File: src/rtl/trigger_sequencer.sv
// Trigger-condition sequencer: arm, optional edge-count pre-stage,
// then one qualifier on a synchronised input; one-shot trigger pulse.
module trigger_sequencer #(
  parameter int CNT_W = 16
) (
  input  logic       clk,
  input  logic       rst_sync,
  input  logic       sig_in,
  input  logic       cfg_enable,
  input  logic       cfg_positive,
  input  logic [2:0] cfg_type,
  input  logic [3:0] cfg_stage1_count,
  input  logic [2:0] cfg_time_base,
  input  logic [7:0] cfg_count1,
  input  logic [7:0] cfg_count2,
  input  logic       cfg_longer_no_edge,
  output logic       trigger_out,
  output logic       armed,
  output logic       triggered,
  output logic [1:0] state
);

  typedef enum logic [1:0] {
    S_IDLE   = 2'd0,
    S_STAGE1 = 2'd1,
    S_STAGE2 = 2'd2,
    S_DONE   = 2'd3
  } state_e;

  state_e             state_q, state_d;
  logic               sig_q;
  logic [3:0]         edge_q, edge_d;
  logic [CNT_W-1:0]   width_q, width_d;
  logic               pv_q, pv_d;
  logic [13:0]        presc_q, presc_d;
  logic               trig_q, trig_d;

  logic               rise, fall, lead, trail, any_edge, active;
  logic [14:0]        period;
  logic [13:0]        presc_max, presc_eff;
  logic               tick, no_edge, restart, count_en, qual;
  logic [CNT_W-1:0]   width_base, width_inc;
  logic [CNT_W-1:0]   c1, c2, c1p1, limit;

  assign rise     = sig_in & ~sig_q;
  assign fall     = ~sig_in & sig_q;
  assign lead     = cfg_positive ? rise : fall;
  assign trail    = cfg_positive ? fall : rise;
  assign any_edge = sig_in ^ sig_q;
  assign active   = ~(sig_in ^ cfg_positive);

  // Tick period is 4^tb; the restart event re-phases the prescaler
  // so the restart cycle itself is the first cycle of a new period.
  assign period     = 15'd1 << {cfg_time_base, 1'b0};
  assign presc_max  = 14'(period - 15'd1);
  assign no_edge    = (cfg_type == 3'd4);
  assign restart    = no_edge ? any_edge : lead;
  assign presc_eff  = restart ? '0 : presc_q;
  assign tick       = (presc_eff == presc_max);
  assign count_en   = no_edge | ((pv_q | lead) & active);
  assign width_base = restart ? '0 : width_q;
  assign width_inc  = (&width_base) ? width_base
                                    : width_base + CNT_W'(1);

  assign c1    = CNT_W'(cfg_count1);
  assign c2    = CNT_W'(cfg_count2);
  assign c1p1  = c1 + CNT_W'(1);
  assign limit = cfg_longer_no_edge ? CNT_W'({cfg_count1, cfg_count2})
                                    : c1;

  // Qualifier evaluation against the counts registered so far
  always_comb begin
    qual = 1'b0;
    unique case (cfg_type)
      3'd0: qual = lead;
      3'd1: qual = pv_q && (width_q == c1p1);
      3'd2: qual = trail && pv_q && (width_q < c1);
      3'd3: qual = trail && pv_q && (width_q >= c1) && (width_q <= c2);
      3'd4: qual = !any_edge && ((limit == '0) || (width_q == limit));
      default: qual = 1'b0;
    endcase
  end

  // Next-state and counter update; counters rest at zero outside STAGE2
  always_comb begin
    state_d = state_q;
    edge_d  = edge_q;
    width_d = '0;
    pv_d    = 1'b0;
    presc_d = '0;
    trig_d  = 1'b0;
    unique case (state_q)
      S_IDLE: begin
        edge_d = '0;
        if (cfg_enable) begin
          state_d = (cfg_stage1_count == 4'd0) ? S_STAGE2 : S_STAGE1;
        end
      end
      S_STAGE1: begin
        if (!cfg_enable) begin
          state_d = S_IDLE;
        end else if (lead) begin
          edge_d = edge_q + 4'd1;
          if (edge_q == cfg_stage1_count - 4'd1) begin
            state_d = S_STAGE2;
          end
        end
      end
      S_STAGE2: begin
        if (!cfg_enable) begin
          state_d = S_IDLE;
        end else begin
          presc_d = tick ? '0 : presc_eff + 14'd1;
          width_d = (tick && count_en) ? width_inc : width_base;
          pv_d    = lead | (pv_q & ~trail);
          if (qual) begin
            state_d = S_DONE;
            trig_d  = 1'b1;
          end
        end
      end
      S_DONE: begin
        if (!cfg_enable) begin
          state_d = S_IDLE;
        end
      end
      default: state_d = S_IDLE;
    endcase
  end

  // State, counters and the delayed input sample
  always_ff @(posedge clk) begin
    if (rst_sync) begin
      state_q <= S_IDLE;
      sig_q   <= 1'b0;
      edge_q  <= '0;
      width_q <= '0;
      pv_q    <= 1'b0;
      presc_q <= '0;
      trig_q  <= 1'b0;
    end else begin
      state_q <= state_d;
      sig_q   <= sig_in;
      edge_q  <= edge_d;
      width_q <= width_d;
      pv_q    <= pv_d;
      presc_q <= presc_d;
      trig_q  <= trig_d;
    end
  end

  assign trigger_out = trig_q;
  assign armed       = (state_q == S_STAGE1) || (state_q == S_STAGE2);
  assign triggered   = (state_q == S_DONE);
  assign state       = state_q;

endmodule

File: config.mk
export PLATFORM = ihp-sg13g2
export DESIGN_NAME = trigger_sequencer
export DESIGN_NICKNAME = d
export VERILOG_FILES = /design/src/rtl/trigger_sequencer.sv
export SDC_FILE = /design/constraint.sdc
export NUM_CORES = 1
export LEC_CHECK = 0
export BUFFER_PORTS_ARGS = -buffer_cell sg13g2_buf_2
export CORE_ASPECT_RATIO = 1.5
export CORE_MARGIN = 20
export CORE_UTILIZATION = 55
export DETAILED_ROUTE_END_ITERATION = 16
export PLACE_DENSITY_LB_ADDON = 0.12
export SETUP_SLACK_MARGIN = 0.02
export SKIP_CTS_REPAIR_TIMING = 1
export SLEW_MARGIN = 0
export SYNTH_ARGS = -nofsm -noshare
export SYNTH_HDL_FRONTEND = slang
export SYNTH_SLANG_ARGS = --single-unit
File: constraint.sdc
create_clock -name clk -period 1.7 [get_ports clk]
set_input_delay 0.17 -clock clk [delete_from_list [all_inputs] [get_ports clk]]
set_output_delay 0.17 -clock clk [all_outputs]
set_load 0.01 [all_outputs]
=== Word level (Yosys, flattened, before mapping) ===
Index checks and enable logic that the tools add are counted.

* Shift-type cells: 1
* Equal/unequal tests: 18
* Multiplexer cells: 22
* $add $sub $neg: 6
* Bitwise gates (word level): 15
* $lt $le $gt $ge: 3
* Reduce and logical (&&, ||, !) cells: 20

{| class="wikitable"
|+ Operators with widths
! operator !! count
|-
| 16-bit two-way mux || 4
|-
| 16-bit by 1-bit adder with 16-bit output, second input constant || 1
|-
| 16-bit equality test || 1
|-
| 16-bit by 9-bit equality test with 1-bit output || 1
|-
| 16-bit by 8-bit >= comparator with 1-bit output || 1
|-
| 16-bit by 8-bit less-or-equal comparator with 1-bit output || 1
|-
| 16-bit zero test || 1
|-
| 16-bit by 8-bit < comparator with 1-bit output || 1
|-
| 2-bit two-way mux || 8
|-
| 16-bit AND reduction || 1
|-
| 14-bit by 1-bit adder with 14-bit output, second input constant || 1
|-
| 14-bit equality test || 1
|-
| 14-bit two-way mux || 1
|-
| 1-bit by 4-bit << shifter with 14-bit output, first input constant || 1
|-
| 14-bit by 1-bit subtractor with 14-bit output, second input constant || 1
|-
| 8-bit by 1-bit adder with 9-bit output, second input constant || 1
|-
| 3-bit inequality test, second input constant || 3
|-
| 4-bit two-way mux || 2
|-
| 2-bit inequality test, second input constant || 4
|-
| 2-bit case mux with 4 select lines || 1
|-
| 4-bit case mux with 2 select lines || 1
|-
| 1-bit logical AND || 7
|-
| 3-bit by 2-bit equality test with 1-bit output, second input constant || 2
|-
| 1-bit NOT || 6
|-
| 22 further kinds || 33
|}

* Word-level logic and storage cells: 92
* Bits in registers: 39
* Bits of input ports: 32
* Output and inout bits: 5

=== Longest topological paths before layout ===
Gate-level depths: netlist of the first run.

* Depth in word-level cells: 10
* Gate-level depth with buffers: 12
* Gate-level depth less buffers: 8

=== Least setup slack after synthesis of the first run ===
No wires, ideal clock.

* Path type: register -> register
* Start: reg sig_q
* End: reg width_q[13]
* Data required time: 1.582 ns
* Stages on the path, launching flop included: 10
* Clock period less this slack: 1.713 ns
* Path buffers: 2
* Data arrival time: 1.596 ns
* Setup time: 0.118 ns
* Setup slack: -0.013 ns
* Cell sequence: dfrbpq_1 -> buf_16 -> xnor2_1 -> o21ai_1 -> mux2_1 -> or4_1 -> buf_4 -> nor4_2 -> nand3_1 -> mux2_1

* Cells in the longest elaborated chain, start to end: 8
* Elaborated cells between the ends (all ways): 17
* Those cells by class: add/sub: 1; eq/ne: 1; mux: 6; bitwise: 7; reduce/logical: 2

{| class="wikitable"
|+ Ends and longest elaborated chain
! item !! line !! text
|-
| start: declaration || 31 || <nowiki>logic sig_q;</nowiki>
|-
| start signal: assignment || 143 || <nowiki>sig_q <= sig_in;</nowiki>
|-
| 1-bit NOT || 45 || <nowiki>assign rise = sig_in & ~sig_q;</nowiki>
|-
| 1-bit bitwise AND || 45 ||
|-
| 1-bit two-way mux || 47 || <nowiki>assign lead = cfg_positive ? rise : fall;</nowiki>
|-
| 1-bit two-way mux or 1-bit bitwise OR (tied branches) || 57, 60 ||
|-
| 16-bit two-way mux (tied with other cells) || 61 || <nowiki>assign width_base = restart ? '0 : width_q;</nowiki>
|-
| 16-bit by 1-bit adder with 16-bit output (tied with other cells) || 63 || <nowiki>: width_base + CNT_W'(1);</nowiki>
|-
| 16-bit two-way mux or 1-bit logical AND (tied branches) || 62, 114 ||
|-
| 16-bit two-way mux (*) || 114 || <nowiki>width_d = (tick && count_en) ? width_inc : width_base;</nowiki>
|-
| end signal: assignment || 145 || <nowiki>width_q <= width_d;</nowiki>
|-
| end: declaration || 33 || <nowiki>logic [CNT_W-1:0] width_q, width_d;</nowiki>
|}

Mark *: on every way between the ends. The rest lies on a longest branch, timed or not.
A chain may end at the register's enable or synchronous reset.

=== Worst setup path in the final report of the first run ===
* Start: reg sig_q
* End: reg width_q[10]

Same word-level chain as after synthesis.

==> metrics.md, run 1 <==
| Metric | Value |
|---|---|
| I/O pins | 37 |
| Multi-input gate area | between 0.003 and 0.004 mm² |
| Router iterations before antenna repair | 5 |
| LEAKAGE | approximately 0.28 µW |
| Synth cell count leaders | nor2_1, o21ai_1, dfrbpq_1 |
| Mapped Area | 0.006320 mm² |
| Metal3 wire length | approximately 4.8 mm |
| Crit-path slowest cell | or4_1 |
| Type of the worst setup path | reg -> reg |
| Vias per inst | between 6 and 7 |
| Cell Chain, Critical Path | xnor2_1, o21ai_1, mux2_1, or4_1, nor4_2, buf_1, and4_1, nor3_1 |
| Slew @ Worst Pin | 240.5 ps |
| GPL Wtd Cong | between 0.4 and 0.5 |
| Die width | approximately 130 µm |
| Tap Cells | 0 |
| Synth warn | 1 |
| Slew Viols, Final | 0 |
| Relative slew slack | 0.9041 |
| Worst Setup End Kind | flop |
| Mapped Cells | ~500 |
| Outcome | finished clean |
| CTS root buffer | buf_4 |
| Metal2 WL | 7.188 mm |
| Metal4 WL | roughly 810 µm |
| Worst hold path stage count | 2 |
| Final worst path period share | 0.9440 |
| Flops & latches, synth | 39 |
| Reg2reg path depth | 8 |
| PortBufs | 36 |
| Setup violations, final | 0 |
| Starting Density | 0.5629 |
| Total Nets Final | 610 |
| Pre-CTS WS | -17.15 ps |
| DR iter-0 viols | roughly 240 |
| Mean post-synth cell area | 12.98 µm² |
| CTS clock-pin slew for the worst setup and hold paths | ~50 ps |
| DP Wirelength | roughly 10 mm |
| CTS tree | done |
| Bufs and invs on worst path | 1 |
| All-layer global routing usage | 0.08361 |
| Die area | 0.02184 mm² |
| Power Dens Cells | ~260 mW/mm² |
| CTS Buffer Depth | 2 |
| Vias | ~3.6k |
| RSZ-0062 raised after global routing | true |
| Post-Route Skew | approximately 7 ps |
| Number of global-route vias before repair | approximately 3.4k |
| Required @ worst endpoint | ~1800 ps |
| Initial antenna violation count | 0 |
| Largest net degree at the start of global routing | 9 |
| Fin. Hold Viols | 0 |
| Worst hold path type | in -> reg |
| H-tree levels | 3 |
| Sequential cell area fraction in the yosys report | 0.3024 |
| Layout area overhead | 12.00% |
| Peak per-stage delay on the critical path | 260 ps |
| Max layer used | Metal4 |
| Die Y | around 170 µm |
| Clock buffer count from CTS | 9 |
| Final WL | 12.84 mm |
| Final min period | ~1600 ps |
| Final worst setup slack | ~95 ps |
| Core ar. | ~0.011 mm² |
| Top-count cell post-synth | nor2_1 |
| Drt wl/cell | about 22 µm |
| # diodes | 0 |
| Cell Rows | 34 |
| # DRC | 0 |
| Leading area contributor after synthesis | dfrbpq_1 |
| Cell family with most CP delay | simple AND/OR/NAND/NOR gates |
| Top cell type's share of synthesized area | 0.3024 |
| Startpoint Class | flop |
| Critical path arrival | 1710 ps |
| Worst hold slack | around 100 ps |
| Critical Path Stages | 8 |
| Top post-synthesis cells by area | dfrbpq_1, xnor2_1, o21ai_1, nor2_1, mux2_1 |
| Clock Latency Late Sink | 230 ps |
| Routed Antenna Nets | 0 |
| Cell Area, Placed | 0.006906 mm² |
| Global-route wire length before repair | 20.74 mm |
| Ys flop type | dfrbpq_1 |
| Yosys cell types | 34 |
| Fmax | slightly above 600 MHz |
| Storage element area | roughly 0.0019 mm² |
| Peak supply drop | 5072 µV |
| Max_cap viols | 0 |
| Share of post-route cells with drive strength above 1 | 0.1005 |
| Fillers | 638 |
| Max-fanout violation count | 0 |
| Crit path max fanout | 4 |
| GRT overflow | 0 |
| Sink Count | 39 |
| Finished Cell Area | ~0.007 mm² |
[through the flow]
step                      TNS, ps  std cells  total power (µW)  utilization
after floorplan                 0        525              1400            -
after global placement          0        564              1465       0.6151
after detailed placement   -54.13        564              1468       0.6151
after CTS                       0        574              1880       0.6272
after global routing            0        577              1948       0.6304
final                           0        577              1872       0.6304
[area by class of cell]
class	instances	share of cell area
Multi-Input combinational cell	377	0.5496
Clock buffer	9	0.01846
Tie cell	39	0.03999
Timing Repair Buffer	81	0.09715
Inverter	31	0.02384
Sequential cell	39	0.2702
Clock inverter	1	0.0007690
[worst paths after layout]
path,from,to,slack (ps)
max,sig_q$_SDFF_PP0_,width_q[10]$_SDFF_PP0_,100
min,rst_sync,edge_q[3]$_SDFFE_PP0P_,100
max reg2reg,sig_q$_SDFF_PP0_,width_q[10]$_SDFF_PP0_,100
min reg2reg,width_q[12]$_SDFF_PP0_,width_q[12]$_SDFF_PP0_,340
[kinds of logic after synthesis]
kind of cell | synth area share
compound gates | 0.1587
other cells | 0.001149
xor+xnor | 0.1011
simple gates | 0.3116
mux | 0.04307
flops | 0.3024
buf+inv | 0.08212
[flip-flops by register name, indices dropped and copies added (netlist names)]
| register | cells |
|---|---|
| trigger_out | 1 |
| state | 2 |
| pv_q | 1 |
| sig_q | 1 |
| presc_q | 14 |
| edge_q | 4 |
| width_q | 16 |
[per-layer routing]
layer | vias up | GRT usage
Metal5 | - | 0
Metal4 | 0 | 0.002821
Metal1 | 1853 | -
Metal2 | 1632 | 0.2367
Metal3 | 141 | 0.1108
[placed cells by master, fill, tap and decap left out, drive strengths merged, types with 7 or more instances in the layout]
cell type  Yosys  final
nand3         20     20
tiehi          1     39
dfrbpq        39     39
a22oi         21     21
and2           7      7
nand2         31     31
o21ai         43     43
mux2          15     15
nor2b         15     15
nor2          53     53
xnor2         35     35
buf           39     90
inv           31     32
a21oi         24     24
nand2b        16     16
xor2           9      9
nor4          11     11
nand4         11     11
a21o           7      7
nor3          29     29
[report_power, final]
part           switching [µW]  internal, µW  total, µW
combinational             123          92.0        215
sequential               3.45          1240       1240
clock                     216           196        412
total                     342          1530       1870
No activity file was read; power rests on OpenSTA's default activity.
==> run 2, diff against run 1 <==
Settings changed: CORE_UTILIZATION 55 to 61.
Clock period 1.7 ns to 1.5 ns, I/O delays scaled along.
==> metrics.md, run 2 (synthesis gave the netlist of run 1 again) <==
| Metric | Value |
|---|---|
| Outcome | complete, but fails checks |
| Failing checks | setup timing |
| # placed instances | 601 (+6.6%) |
| Sink Count | 39 (unchanged) |
| DR iter-0 viols | 376 (+60%) |
| CTS clock-pin slew for the worst setup and hold paths | 50 ps (about the same) |
| DP Wirelength | 11.23 mm (+7.8%) |
| Cell Chain, Critical Path | xnor2_1, buf_1, o21ai_1, mux2_1, or4_1, buf_4, buf_8, nor4_2, xnor2_1, o21ai_1 |
| Critical path arrival | 1720 ps (about the same) |
| Fmax | 626.0 MHz (+0.45%) |
| Die area | 0.02027 mm² (-7.2%) |
| Worst Setup End Kind | flop |
| Setup violations, final | 17 (+17) |
| Post-layout util | 0.7571 (+0.1267) |
| Clock buffer count from CTS | 9 (unchanged) |
| Startpoint Class | flop |
| Commonest non-fill, non-tap cells in the layout | buf_1, nor2_1, o21ai_1, buf_2, tiehi |
| Worst hold path type | in -> reg |
| Core ar. | 0.009986 mm² (-11%) |
| Cell Rows | 32 (-5.9%) |
| Crit path max fanout | 7 (+3) |
| Global-route wire length before repair | 21.76 mm (+4.9%) |
| Router iterations before antenna repair | 5 (unchanged) |
| Starting Density | 0.6328 (+0.06995) |
| Drt wl/cell | 22.30 µm (+0.18%) |
| I/O pins | 37 (unchanged) |
| Number of global-route vias before repair | 3489 (+2.6%) |
| Initial antenna violation count | 0 (unchanged) |
| Final worst setup slack | -97.55 ps (-192.8 ps) |
| CTS Buffer Depth | 2 (unchanged) |
| GPL Wtd Cong | 0.5291 (+13%) |
| Tap Cells | 0 (unchanged) |
| Biggest regs | width_q (16), presc_q (14), edge_q (4) |
| Total power | 2201 µW (+18%) |
| All-layer global routing usage | 0.09430 (+0.01069) |
| LEAKAGE | 0.1835 µW (-34%) |
| Die Y | 164.7 µm (-3.9%) |
| Routed Antenna Nets | 0 (unchanged) |
| Required @ worst endpoint | 1620 ps (-190 ps) |
| Largest reg by FF count | width_q |
| Post-route insts no fill | 622 (+7.8%) |
| Bufs and invs on worst path | 3 (+2) |
| Slew @ Worst Pin | 236.5 ps (-4.014 ps) |
| Largest net degree at the start of global routing | 9 (unchanged) |
| Final min period | 1598 ps (-7.249 ps) |
| PortBufs | 36 (unchanged) |
| Vias | 3853 (+6.3%) |
| CTS tree | done |
| Total Nets Final | 649 (+6.4%) |
| Number of flip-flops in the largest register | 16 (unchanged) |
| Final worst path period share | 1.065 (+0.1210) |
| CTS root buffer | buf_4 |
| Clock Latency Late Sink | 240 ps (about the same) |
| Final WL | 13.87 mm (+8.0%) |
| Peak per-stage delay on the critical path | 220 ps (-40 ps) |
| Vias per inst | 6.195 (-1.4%) |
| Layout area overhead | 19.64% |
| Max_cap viols | 0 (unchanged) |
| Share of post-route cells with drive strength above 1 | 0.1318 (+0.03131) |
| # diodes | 0 (unchanged) |
| Die width | 123.1 µm (-3.5%) |
| Crit-path slowest cell | or4_1 |
| Cell family with most CP delay | simple AND/OR/NAND/NOR gates |
| Leading cell type in the layout, fill and taps excluded | buf_1 |
| # DRC | 0 (unchanged) |
| RSZ-0062 raised after global routing | true |
| GRT overflow | 0 (unchanged) |
| H-tree levels | 3 (unchanged) |
| Fillers | 490 (-23%) |
| Slew Viols, Final | 0 (unchanged) |
| Post-Route Skew | 8.381 ps (+1.546 ps) |
| Max-fanout violation count | 0 (unchanged) |
| Relative slew slack | 0.9057 (+0.001601) |
| Peak supply drop | 3381 µV (-33%) |
| Fin. Hold Viols | 0 (unchanged) |
| Type of the worst setup path | reg -> reg |
| Power Dens Cells | 291.1 mW/mm² (+10%) |
## run 2: layer usage
metal / global-route usage / vias to the layer above / routed length [µm]
Metal1: - / 1934 / -
Metal2: 0.2942 / 1731 / 7893
Metal3: 0.1092 / 188 / 4873
Metal4: 0.002644 / 0 / 1103
Metal5: 0 / - / 0
## run 2: report_power, final
group,total [µW],switching [µW],internal [µW]
Clock,529,262,267
Combinational,264,152,112
Sequential,1410,1.77,1410
## run 2: layout make-up
class	instances	area [µm²]	area share
Sequential cell	39	1916	0.2534
Timing Repair Buffer	120	1034	0.1368
Clock inverter	1	5.443	0.0007199
Multi-Input combinational cell	377	3979	0.5263
Inverter	31	168.7	0.02232
Clock buffer	15	174.2	0.02304
Tie cell	39	283.0	0.03744
## run 2: stage by stage
stage,setup TNS (ps),hold slack [ps],cell area [µm²],worst slack (ps)
after global routing,-2811,56.74,7561,-179.1
final,-986.5,70.59,7561,-97.55
after detailed placement,-2821,313.8,7203,-213.0
after global placement,-1922,314.2,7203,-141.5
after CTS,-573.5,59.45,7383,-91.53
after floorplan,-1515,202.7,6615,-153.3
## run 2: path summary, 6_finish.rpt
kind / startpoint / end / slack, ps / cells after the start
setup / recovery: sig_q$_SDFF_PP0_ / width_q[6]$_SDFF_PP0_ / -100 / 10
hold / removal: rst_sync / edge_q[0]$_SDFFE_PP0P_ / 70 / 2
setup reg to reg: sig_q$_SDFF_PP0_ / width_q[6]$_SDFF_PP0_ / -100 / 10
hold reg to reg: presc_q[3]$_SDFF_PP0_ / presc_q[3]$_SDFF_PP0_ / 350 / 2
## run 2: worst register-to-register path: stages, from the launching register on
cell and delay (ps):
dfrbpq_2 190, xnor2_1 160, buf_1 110, o21ai_1 100
mux2_1 180, or4_1 220, buf_4 100, buf_8 80
nor4_2 150, xnor2_1 130, o21ai_1 70
